<file path="config.mk">
export PLATFORM = ihp-sg13g2
export DESIGN_NAME = register_bank
export DESIGN_NICKNAME = d
export VERILOG_FILES = /design/src/rtl/register_bank_pkg.sv /design/src/rtl/register_bank_cell.sv /design/src/rtl/register_bank.sv
export SDC_FILE = /design/constraint.sdc
export NUM_CORES = 1
export LEC_CHECK = 0
export BUFFER_PORTS_ARGS = -buffer_cell sg13g2_buf_2
export CAP_MARGIN = 20
export CORE_MARGIN = 25
export CORE_UTILIZATION = 43
export CTS_BUF_LIST = sg13g2_buf_2 sg13g2_buf_4 sg13g2_buf_8
export DETAILED_ROUTE_END_ITERATION = 12
export PLACE_DENSITY = 0.69
export SETUP_SLACK_MARGIN = 0.4
export SKIP_CTS_REPAIR_TIMING = 1
export SYNTH_ARGS = -nofsm -noshare
export SYNTH_HDL_FRONTEND = slang
export SYNTH_SLANG_ARGS = --single-unit
export TNS_END_PERCENT = 5
</file>
<file path="constraint.sdc">
create_clock -name clk -period 1.7 [get_ports clk]
set_clock_uncertainty 0.15 [all_clocks]
set_input_delay 0.085 -clock clk [delete_from_list [all_inputs] [get_ports clk]]
set_output_delay 0.085 -clock clk [all_outputs]
set_load 0.02 [all_outputs]
</file>
<file path="src/rtl/register_bank_pkg.sv">
// register_bank_pkg: mode encoding and default sizing shared by the register bank.
package register_bank_pkg;
  typedef enum logic [1:0] {
    MODE_LOAD   = 2'b00,
    MODE_ROTATE = 2'b01,
    MODE_SHIFT  = 2'b10,
    MODE_CLEAR  = 2'b11
  } mode_t;
  localparam int DEF_WIDTH = 8;
  localparam int DEF_CHANNELS = 2;
endpackage

</file>
<file path="src/rtl/register_bank_cell.sv">
// register_cell: one channel flop with async reset, sync set and change-detect pulse.
module register_cell #(
  parameter int WIDTH = 8
) (
  input  logic             clk,
  input  logic             rst,
  input  logic             set,
  input  logic [WIDTH-1:0] set_val,
  input  logic [WIDTH-1:0] nxt,
  output logic [WIDTH-1:0] q,
  output logic             upd
);
  logic [WIDTH-1:0] n;
  assign n = set ? set_val : nxt;
  always_ff @(posedge clk or posedge rst)
    if (rst) begin
      q   <= '0;
      upd <= 1'b0;
    end else begin
      q   <= n;
      upd <= n != q;
    end
endmodule

</file>
<file path="src/rtl/register_bank.sv">
// register_bank: CHANNELS registers with load/rotate/shift/clear and per-channel update pulses.
module register_bank
  import register_bank_pkg::*;
#(
  parameter int              WIDTH    = DEF_WIDTH,
  parameter int              CHANNELS = DEF_CHANNELS,
  parameter logic [WIDTH-1:0] SET_VAL = '1
) (
  input  logic                      clk,
  input  logic                      rst,
  input  logic                      set,
  input  logic [1:0]                mode,
  input  logic [CHANNELS-1:0]       ld_en,
  input  logic [CHANNELS*WIDTH-1:0] d,
  output logic [CHANNELS*WIDTH-1:0] q,
  output logic [CHANNELS-1:0]       upd
);
  mode_t m;
  assign m = mode_t'(mode);
  for (genvar i = 0; i < CHANNELS; i++) begin : g_ch
    localparam int P = (i == 0) ? CHANNELS - 1 : i - 1;
    logic [WIDTH-1:0] cur, prv, din, shf, nxt;
    assign cur = q[i*WIDTH +: WIDTH];
    assign prv = q[P*WIDTH +: WIDTH];
    assign din = d[i*WIDTH +: WIDTH];
    // channel 0 is the serial input of the shift chain
    assign shf = (i == 0) ? din : prv;
    assign nxt = (m == MODE_LOAD)   ? (ld_en[i] ? din : cur) :
                 (m == MODE_ROTATE) ? prv :
                 (m == MODE_SHIFT)  ? shf :
                 (ld_en[i] ? '0 : cur);
    register_cell #(.WIDTH(WIDTH)) u_cell (
      .clk(clk), .rst(rst), .set(set), .set_val(SET_VAL), .nxt(nxt),
      .q(q[i*WIDTH +: WIDTH]), .upd(upd[i])
    );
  end
endmodule

</file>
==> qor.csv, run 1 <==
metric;value;unit
critPathCaptureType;register;
place_inst;305;
grt_pass1_vias;1926;
period_needed;1.28;ns
ir_worst_vdd;1.84;mV
crit_path_start_kind;register;
first_iter_violations;133;
violations;hold timing;
synth_cell_types;32;
worstHoldEndpoint;g_ch[0].u_cell.q[3]$_DFF_PP0_;
post-route-drc-count;0;
vias;1963;
wl_per_cell;24.5;microns
coreArea;0.00722;sq mm
fin_tns_setup;0;ns
reg2reg_from;g_ch[1].u_cell.q[6]$_DFF_PP0_;
dr.pass1.iters;4;
cts_tree;done;
multi_input_area;0.00204;sq mm
rr_endpoint;g_ch[1].u_cell.upd$_DFF_PP0_;
layout-drive-gt1-share;20.0;%
p_per_area;307;mW/mm^2
grt_pass1_wl;12300;microns
hold_class;in2reg;
max-slew-margin-rel;89.7;%
reg2regPathDepth;6;
ys_top_cells_by_area;dfrbpq_1 (27%), o21ai_1 (8.5%), a21oi_1 (8.0%);
track_usage;5.50;%
gp_congestion;0.491;
gr-total-overflow;0;
finalPower;1.16;mW
p_leak;228;nW
postPlaceCellArea;0.00360;sq mm
antenna_left;0;
antenna_found_initial;0;
clkSlewWorstSetupHoldPaths;0.04;ns
tightest_slew;0.257;ns
insertion_delay;0.19;ns
fin_cells;320;
dp_hpwl;6260;microns
setup_viol;0;
final_cell_area;0.00378;sq mm
syn_area;0.00330;sq mm
whs;-0.0155;ns
die_w;138;microns
taps;0;
rrSetupSlack;0.42;ns
whs_path_depth;3;
period_share;75.6;%
syn_area_per_cell;13.2;sq um
setup.worst_path.class;reg2reg;
synth_cells;251;
maxCapViolCount;0;
cts_root_buffer;buf_4;
io_buffers;40;
die_y;138;microns
drv_fanout;0;
critPathMaxFanout;4;
slew_viol_final;0;
metal4_length;109;microns
max_freq;0.779;GHz
num_rows;22;
detail_route.vias_per_cell;6.13;
arrival;1.20;ns
ys_ff_latch;18;
synthesis.nets;274;
synth_seq_area_share;26.7;%
fillers;456;
finalHoldViolations;3;
start_util;45.7;%
wl_metal2;4160;microns
grt_max_degree;9;
htree_levels;2;
status;finished with violations;
cp.required;1.61;ns
min_from;d[3];
die_area;0.0189;sq mm
insertedDiodeCount;0;
dr_wl_metal3;3560;microns
num_io_pins;41;
rsz0062_at_grt;true;
regArea;887;sq um
synthToLayoutAreaGrowth;14.4;%
critPathLaunch;g_ch[1].u_cell.q[6]$_DFF_PP0_;
clockBufferDepth;2;
numCtsBuffers;5;
synth-warning-count;1;
wirelength;7830;microns
synth_top_area_share;26.7;%
cts_num_sinks;18;
yosysTopAreaCell;dfrbpq_1;
nNetsFinal;343;
registers in the layout, indices dropped and copies added (netlist names):
register and count:
g_ch.u_cell.upd 2, g_ch.u_cell.q 16
cells in the final DEF, fill, tap and decap left out, drive strengths merged, types with 4 or more instances in the layout:
master,count
dfrbpq,18
nor2,21
a21oi,29
a22oi,6
nand2b,21
nand3b,6
nand3,8
nand2,14
nor2b,20
buf,84
mux2,10
inv,16
and2,4
xnor2,4
o21ai,31
a221oi,11
nor4,4
worst max-delay path by stage:
stage	endpoint	depth (start not counted)
6_report	g_ch[1].u_cell.upd$_DFF_PP0_	6
5_1_grt	g_ch[1].u_cell.upd$_DFF_PP0_	6
4_1_cts	g_ch[0].u_cell.upd$_DFF_PP0_	6
3_5_place_dp	g_ch[0].u_cell.upd$_DFF_PP0_	9
3_3_place_gp	g_ch[0].u_cell.upd$_DFF_PP0_	9
2_1_floorplan	g_ch[0].u_cell.upd$_DFF_PP0_	6
through the flow:
step	setup WS (ns)	util, %
after floorplan	0.424	-
after global placement	0.230	49.9
after detailed placement	0.219	49.9
after CTS	0.317	51.0
after global routing	0.334	52.3
final	0.416	52.3
metal layers:
metal | GRT usage (%) | part of all wire (%) | vias to the layer above
Metal2 | 13.7 | 53 | 896
Metal5 | 0 | 0 | -
Metal1 | - | - | 1035
Metal4 | 0 | 1.4 | 0
Metal3 | 8.84 | 45 | 32
critical path: stages, from the launching register on:
cell      delay [ns]
dfrbpq_2        0.20
mux2_1          0.12
mux2_1          0.11
a221oi_1        0.20
xnor2_1         0.13
nor4_2          0.13
nand4_1         0.11
cell type report:
cell class	count	area share [%]
multi-input combinational	200	53.9
clock buffer	5	1.92
clock inverter	2	0.288
inverter	14	2.07
sequential	18	23.5
timing repair buffer	81	18.3
Yosys cell counts:
cell type	number
o21ai_1	31
a21oi_1	29
nand2b_1	21
nor2_1	20
dfrbpq_1	18
nor2b_1	18
inv_1	13
nand2_1	13
a221oi_1	11
mux2_1	10
buf_2	8
nand3_1	8
a22oi_1	6
nand3b_1	6
and2_1	4
buf_8	4
xnor2_1	4
a21o_1	3
buf_1	3
nand4_1	3
buf_16	2
buf_4	2
nor2b_2	2
nor3_1	2
nor4_1	2
nor4_2	2
and4_1	1
inv_2	1
nand2_2	1
nor2_2	1
nor3_2	1
xor2_1	1
logic make-up after synthesis:
logic type             synth area share, %
AO/OA/AOI/OAI                         24.4
XOR/XNOR                              2.20
buffers and inverters                 11.7
flip-flops                            26.7
multiplexers                          5.49
AND/OR/NAND/NOR                       29.5
report_power, final:
group          switching [mW]  internal [mW]  total, mW
combinational           0.178          0.151      0.329
clock                   0.104          0.112      0.216
sequential             0.0328          0.581      0.614
No activity file was read; power rests on OpenSTA's default activity.
==> run 2: changes to the inputs <==
--- a/config.mk
+++ b/config.mk
@@ -5,13 +5,14 @@
 export SDC_FILE = /design/constraint.sdc
 export NUM_CORES = 1
 export LEC_CHECK = 0
+export ABC_AREA = 1
 export BUFFER_PORTS_ARGS = -buffer_cell sg13g2_buf_2
 export CAP_MARGIN = 20
 export CORE_MARGIN = 25
 export CORE_UTILIZATION = 43
 export CTS_BUF_LIST = sg13g2_buf_2 sg13g2_buf_4 sg13g2_buf_8
 export DETAILED_ROUTE_END_ITERATION = 12
-export PLACE_DENSITY = 0.69
+export PLACE_DENSITY = 0.72
 export SETUP_SLACK_MARGIN = 0.4
 export SKIP_CTS_REPAIR_TIMING = 1
 export SYNTH_ARGS = -nofsm -noshare
==> constraint.sdc (replaced) <==
create_clock -name clk -period 1.25 [get_ports clk]
set_clock_uncertainty 0.15 [all_clocks]
set_input_delay 0.0625 -clock clk [delete_from_list [all_inputs] [get_ports clk]]
set_output_delay 0.0625 -clock clk [all_outputs]
set_load 0.02 [all_outputs]
==> run 2 against run 1 <==
  * Die area is 16% lower
  * Total power is 37% higher
  * Area after synthesis is 25% lower
  * Clock power is 47% higher
  * Maximum frequency is 18% higher
  * Register-to-register slack worse by 0.25 ns
  * Worst hold slack better by 0.012 ns
  * Wire length is 22% lower
  * The flow still finishes with violations (hold timing)
==> qor.csv, run 2 <==
metric;value;unit
insertion_delay;0.20;ns
gr-total-overflow;0;
setup.worst_path.class;reg2reg;
layout-drive-gt1-share;36.7;%
setup_viol;0;
whs;-0.00318;ns
synth_flop_cell;dfrbpq_1;
htree_levels;2;
arrival;1.02;ns
synthesis.nets;236;
detail_route.vias_per_cell;5.05;
first_iter_violations;117;
ys_top_cells_by_count;nand2_1 (67), nor2_1 (27), inv_1 (23);
wl_per_cell;20.6;microns
wirelength;6130;microns
insertedDiodeCount;0;
tightest_slew;0.201;ns
start_util;45.9;%
critPathMaxFanout;4;
syn_area_per_cell;11.7;sq um
synth_most_common_cell;nand2_1;
clockBufferDepth;2;
grt_max_degree;9;
num_io_pins;41;
min_from;d[15];
coreArea;0.00541;sq mm
gp_congestion;0.509;
synth_top_area_share;35.5;%
die_y;126;microns
clkSlewWorstSetupHoldPaths;0.05;ns
drv_fanout;0;
yosysTopAreaCell;dfrbpq_1;
track_usage;5.01;%
max-slew-margin-rel;92.0;%
nNetsFinal;319;
worstHoldEndpoint;g_ch[1].u_cell.q[7]$_DFF_PP0_;
maxCapViolCount;0;
status;finished with violations;
vias;1499;
violations;hold timing;
finalPower;1.59;mW
largest_register_ffs;16;
max_freq;0.918;GHz
dp_slack;-0.0786;ns
postLayoutCoreUtil;62.7;%
synthToLayoutAreaGrowth;36.7;%
layout_commonest_cell;nand2_1;
reg2regPathDepth;9;
die_area;0.0159;sq mm
reg2reg_from;g_ch[0].u_cell.q[0]$_DFF_PP0_;
critPathLaunch;g_ch[0].u_cell.q[0]$_DFF_PP0_;
reg_top3;g_ch.u_cell.q (16), g_ch.u_cell.upd (2);
num_rows;19;
antenna_left;0;
antenna_found_initial;0;
multi_input_area;0.00150;sq mm
period_share;87.1;%
hold_class;in2reg;
synth_cell_types;16;
taps;0;
p_per_area;468;mW/mm^2
ys_top_cells_by_area;dfrbpq_1 (36%), nand2_1 (20%), nor2_1 (7.9%);
rrSetupSlack;0.16;ns
ir_worst_vdd;6.11;mV
synth-warning-count;1;
dp_hpwl;4660;microns
p_leak;147;nW
numCtsBuffers;5;
synth_cells;213;
final_cell_mix;nand2_1 (56), buf_2 (43), buf_1 (35), inv_1 (21), nand2_2 (21);
dr.pass1.iters;4;
fillers;302;
slew_viol_final;0;
cts_tree;done;
period_needed;1.09;ns
post-route-drc-count;0;
cp.required;1.19;ns
finalHoldViolations;1;
grt_pass1_wl;8850;microns
io_buffers;40;
synth_seq_area_share;35.5;%
grt_pass1_vias;1390;
fin_ws;0.161;ns
rsz0062_at_grt;true;
syn_area;0.00248;sq mm
regArea;909;sq um
critPathCaptureType;register;
cts_root_buffer;buf_4;
regMostFlops;g_ch.u_cell.q;
whs_path_depth;5;
fin_tns_setup;0;ns
ys_ff_latch;18;
die_w;126;microns
crit_path_start_kind;register;
cts_num_sinks;18;
rr_endpoint;g_ch[0].u_cell.upd$_DFF_PP0_;
## run 2: changes by cell type after synthesis, moves of 9 or more
| cell | delta |
|---|---|
| o21ai_1 | -15 |
| mux2_1 | -10 |
| a221oi_1 | -11 |
| nand2_2 | +9 |
| nand2_1 | +54 |
| nor2b_1 | -17 |
| nand2b_1 | -13 |
| xnor2_1 | +9 |
| a21oi_1 | -13 |
| inv_1 | +10 |
## run 2: layer usage
metal   global-route usage, %  up-vias  wire length (microns)
Metal4                      0        0                    156
Metal2                   12.7      633                   3430
Metal3                   7.89       29                   2540
Metal1                      -      837                      -
Metal5                      0        -                      0
## run 2: kinds of logic (layout without fill, tap and decap cells)
| logic type | count (synthesis) | after routing | synth area share (%) |
|---|---|---|---|
| simple gates | 118 | 118 | 37.1 |
| buf+inv | 31 | 115 | 7.53 |
| flops | 18 | 18 | 35.5 |
| compound gates | 33 | 33 | 12.3 |
| xor+xnor | 13 | 13 | 7.60 |
## run 2: report_power, final
| group | total, mW | switching [mW] | internal (mW) |
|---|---|---|---|
| sequential | 0.838 | 0.0289 | 0.809 |
| combinational | 0.433 | 0.244 | 0.189 |
| clock | 0.318 | 0.150 | 0.167 |
| total | 1.59 | 0.423 | 1.17 |
## run 2: how the worst max path moves through the flow
stage | to | slack, ns
6_report | g_ch[0].u_cell.upd$_DFF_PP0_ | 0.16
5_1_grt | g_ch[0].u_cell.upd$_DFF_PP0_ | 0.09
4_1_cts | g_ch[0].u_cell.upd$_DFF_PP0_ | 0.13
3_5_place_dp | g_ch[0].u_cell.upd$_DFF_PP0_ | -0.08
3_3_place_gp | g_ch[0].u_cell.upd$_DFF_PP0_ | -0.04
2_1_floorplan | g_ch[1].u_cell.upd$_DFF_PP0_ | 0.21
## run 2: area by class of cell
cell class              count  share of cell area [%]
flip-flops and latches     18                    26.8
multi-input cells         164                    44.1
clock buffers               6                    2.41
inverters                  25                    4.44
repair buffers             82                    21.9
clock inverters             2                   0.321
## run 2: stage by stage
| step | instances | cell area [sq um] |
|---|---|---|
| floorplan | 213 | 2500 |
| global placement | 262 | 2960 |
| detailed placement | 262 | 2960 |
| CTS | 270 | 3050 |
| global route | 297 | 3390 |
| finish | 297 | 3390 |
## run 2: critical path, stage by stage (launching register included)
cell      delay [ns]
dfrbpq_2        0.20
nand2_1         0.07
nand2b_1        0.09
nand2_1         0.04
nand2_1         0.06
nand2_2         0.05
xnor2_1         0.09
nand2_1         0.10
nor2_2          0.08
nand2_1         0.05
==> run 3: changes to the inputs <==
--- a/config.mk
+++ b/config.mk
@@ -9,10 +9,10 @@
 export BUFFER_PORTS_ARGS = -buffer_cell sg13g2_buf_2
 export CAP_MARGIN = 20
 export CORE_MARGIN = 25
-export CORE_UTILIZATION = 43
+export CORE_UTILIZATION = 33
 export CTS_BUF_LIST = sg13g2_buf_2 sg13g2_buf_4 sg13g2_buf_8
 export DETAILED_ROUTE_END_ITERATION = 12
-export PLACE_DENSITY = 0.72
+export PLACE_DENSITY = 0.59
 export SETUP_SLACK_MARGIN = 0.4
 export SKIP_CTS_REPAIR_TIMING = 1
 export SYNTH_ARGS = -nofsm -noshare
==> run 3 against run 2 <==
  * The run still ends with hold timing unresolved
  * Sequential power about the same
  * Worst hold slack worse by 0.053 ns
  * Global-route usage down 0.66 points
  * Clock power down 10%
  * First-iteration DRC count down 59%
  * Wire length down 1.2%
  * Combinational power down 2%
  * Count of clock-buffer cells in the layout down 1
  * Die area up 18%
  * Non-clock buffer count down 4
  * Final area down 2.7%
  * Register-to-register slack better by 0.03 ns
  * Critical path type unchanged
  * Largest power group unchanged
==> qor.csv, run 3 (synthesis gave the netlist of run 2 again) <==
metric;value;unit
layout_commonest_cell;nand2_1;
first_iter_violations;48;
metal2_usage;10.2;%
cts_num_sinks;18;
reg2reg_from;g_ch[0].u_cell.q[4]$_DFF_PP0_;
numCtsBuffers;5;
crit_path_start_kind;register;
start_util;34.7;%
layout-drive-gt1-share;37.0;%
antenna_left;0;
finalHoldViolations;1;
max_freq;0.944;GHz
dp_slack;-0.0396;ns
grt_max_degree;9;
crit_end;g_ch[0].u_cell.upd$_DFF_PP0_;
gr-total-overflow;0;
period_share;84.7;%
grtUsagemetal4;0;%
nNetsFinal;315;
maxCapViolCount;0;
hold_class;in2reg;
violations;hold timing;
io_buffers;40;
htree_levels;2;
clkSlewWorstSetupHoldPaths;0.04;ns
die_y;137;microns
reg_top3;g_ch.u_cell.q (16), g_ch.u_cell.upd (2);
dp_hpwl;4740;microns
setup_viol;0;
regMostFlops;g_ch.u_cell.q;
setup.worst_path.class;reg2reg;
period_needed;1.06;ns
insertion_delay;0.19;ns
die_w;137;microns
regArea;911;sq um
critPathLaunch;g_ch[0].u_cell.q[4]$_DFF_PP0_;
rr_endpoint;g_ch[0].u_cell.upd$_DFF_PP0_;
critPathCaptureType;register;
arrival;0.98;ns
slew_viol_final;0;
finalPower;1.55;mW
p_per_area;469;mW/mm^2
taps;0;
tightest_slew;0.218;ns
whs;-0.0559;ns
final_cell_mix;nand2_1 (55), buf_2 (48), buf_1 (28), inv_1 (22), nand2_2 (22);
p_leak;251;nW
insertedDiodeCount;0;
final_cell_area;0.00330;sq mm
dr.pass1.iters;4;
drv_fanout;0;
post-route-drc-count;0;
wl_per_cell;20.7;microns
critPathMaxFanout;4;
coreArea;0.00715;sq mm
grt_pass1_wl;8880;microns
num_io_pins;41;
gp_congestion;0.485;
cp.required;1.17;ns
num_rows;22;
largest_register_ffs;16;
fin_ws;0.191;ns
die_area;0.0187;sq mm
busiest_layer;Metal2;
rsz0062_at_grt;true;
postPlaceCellArea;0.00296;sq mm
ir_worst_vdd;5.61;mV
clockBufferDepth;2;
status;finished with violations;
min_from;set;
detail_route.vias_per_cell;5.12;
max-slew-margin-rel;91.3;%
antenna_found_initial;0;
multi_input_area;0.00149;sq mm
cts_root_buffer;buf_4;
metal3_usage;7.48;%
cts_tree;done;
synthToLayoutAreaGrowth;33.0;%
reg2regPathDepth;10;
fillers;484;
track_usage;4.35;%
vias;1495;
fin_tns_setup;0;ns
rrSetupSlack;0.19;ns
wirelength;6050;microns
grt_pass1_vias;1446;
## run 3: worst min path at each step
stage	cells past startpoint	endpoint
finish	3	g_ch[0].u_cell.q[7]$_DFF_PP0_
global route	3	g_ch[0].u_cell.q[7]$_DFF_PP0_
CTS	3	g_ch[0].u_cell.q[7]$_DFF_PP0_
detailed placement	3	g_ch[0].u_cell.q[7]$_DFF_PP0_
global placement	3	g_ch[0].u_cell.q[7]$_DFF_PP0_
floorplan	2	g_ch[1].u_cell.q[0]$_DFF_PP0_
## run 3: critical path: stages, from the launching register on
cell,delay [ns]
dfrbpq_2,0.20
nand2_1,0.07
nand2b_1,0.09
nand2_1,0.04
nand2_1,0.06
nand2_1,0.06
nand2_1,0.06
nand2_1,0.05
nand2_2,0.06
nor2_2,0.05
nand2_1,0.05
## run 3: where the power goes
group          internal [mW]  total, mW  switching (mW)
registers              0.811      0.839          0.0277
clock network          0.152      0.286           0.134
logic                  0.181      0.423           0.243
## run 3: final cells by class
cell class              count  share of cell area, %
inverters                  25                   4.40
flip-flops and latches     18                   27.6
repair buffers             78                   20.5
multi-input cells         164                   45.0
clock buffers               5                   2.20
clock inverters             2                  0.330
## run 3: metrics by stage
| stage | utilization (%) | instances |
|---|---|---|
| after CTS | 42.5 | 271 |
| after detailed placement | 41.4 | 264 |
| after floorplan | - | 213 |
| final | 46.2 | 292 |
| after global placement | 41.4 | 264 |
| after global routing | 46.2 | 292 |
## run 3: per-layer routing
metal | share of wire [%] | routed length, microns
Metal5 | 0 | 0
Metal2 | 52 | 3150
Metal3 | 45 | 2750
Metal4 | 2.5 | 150
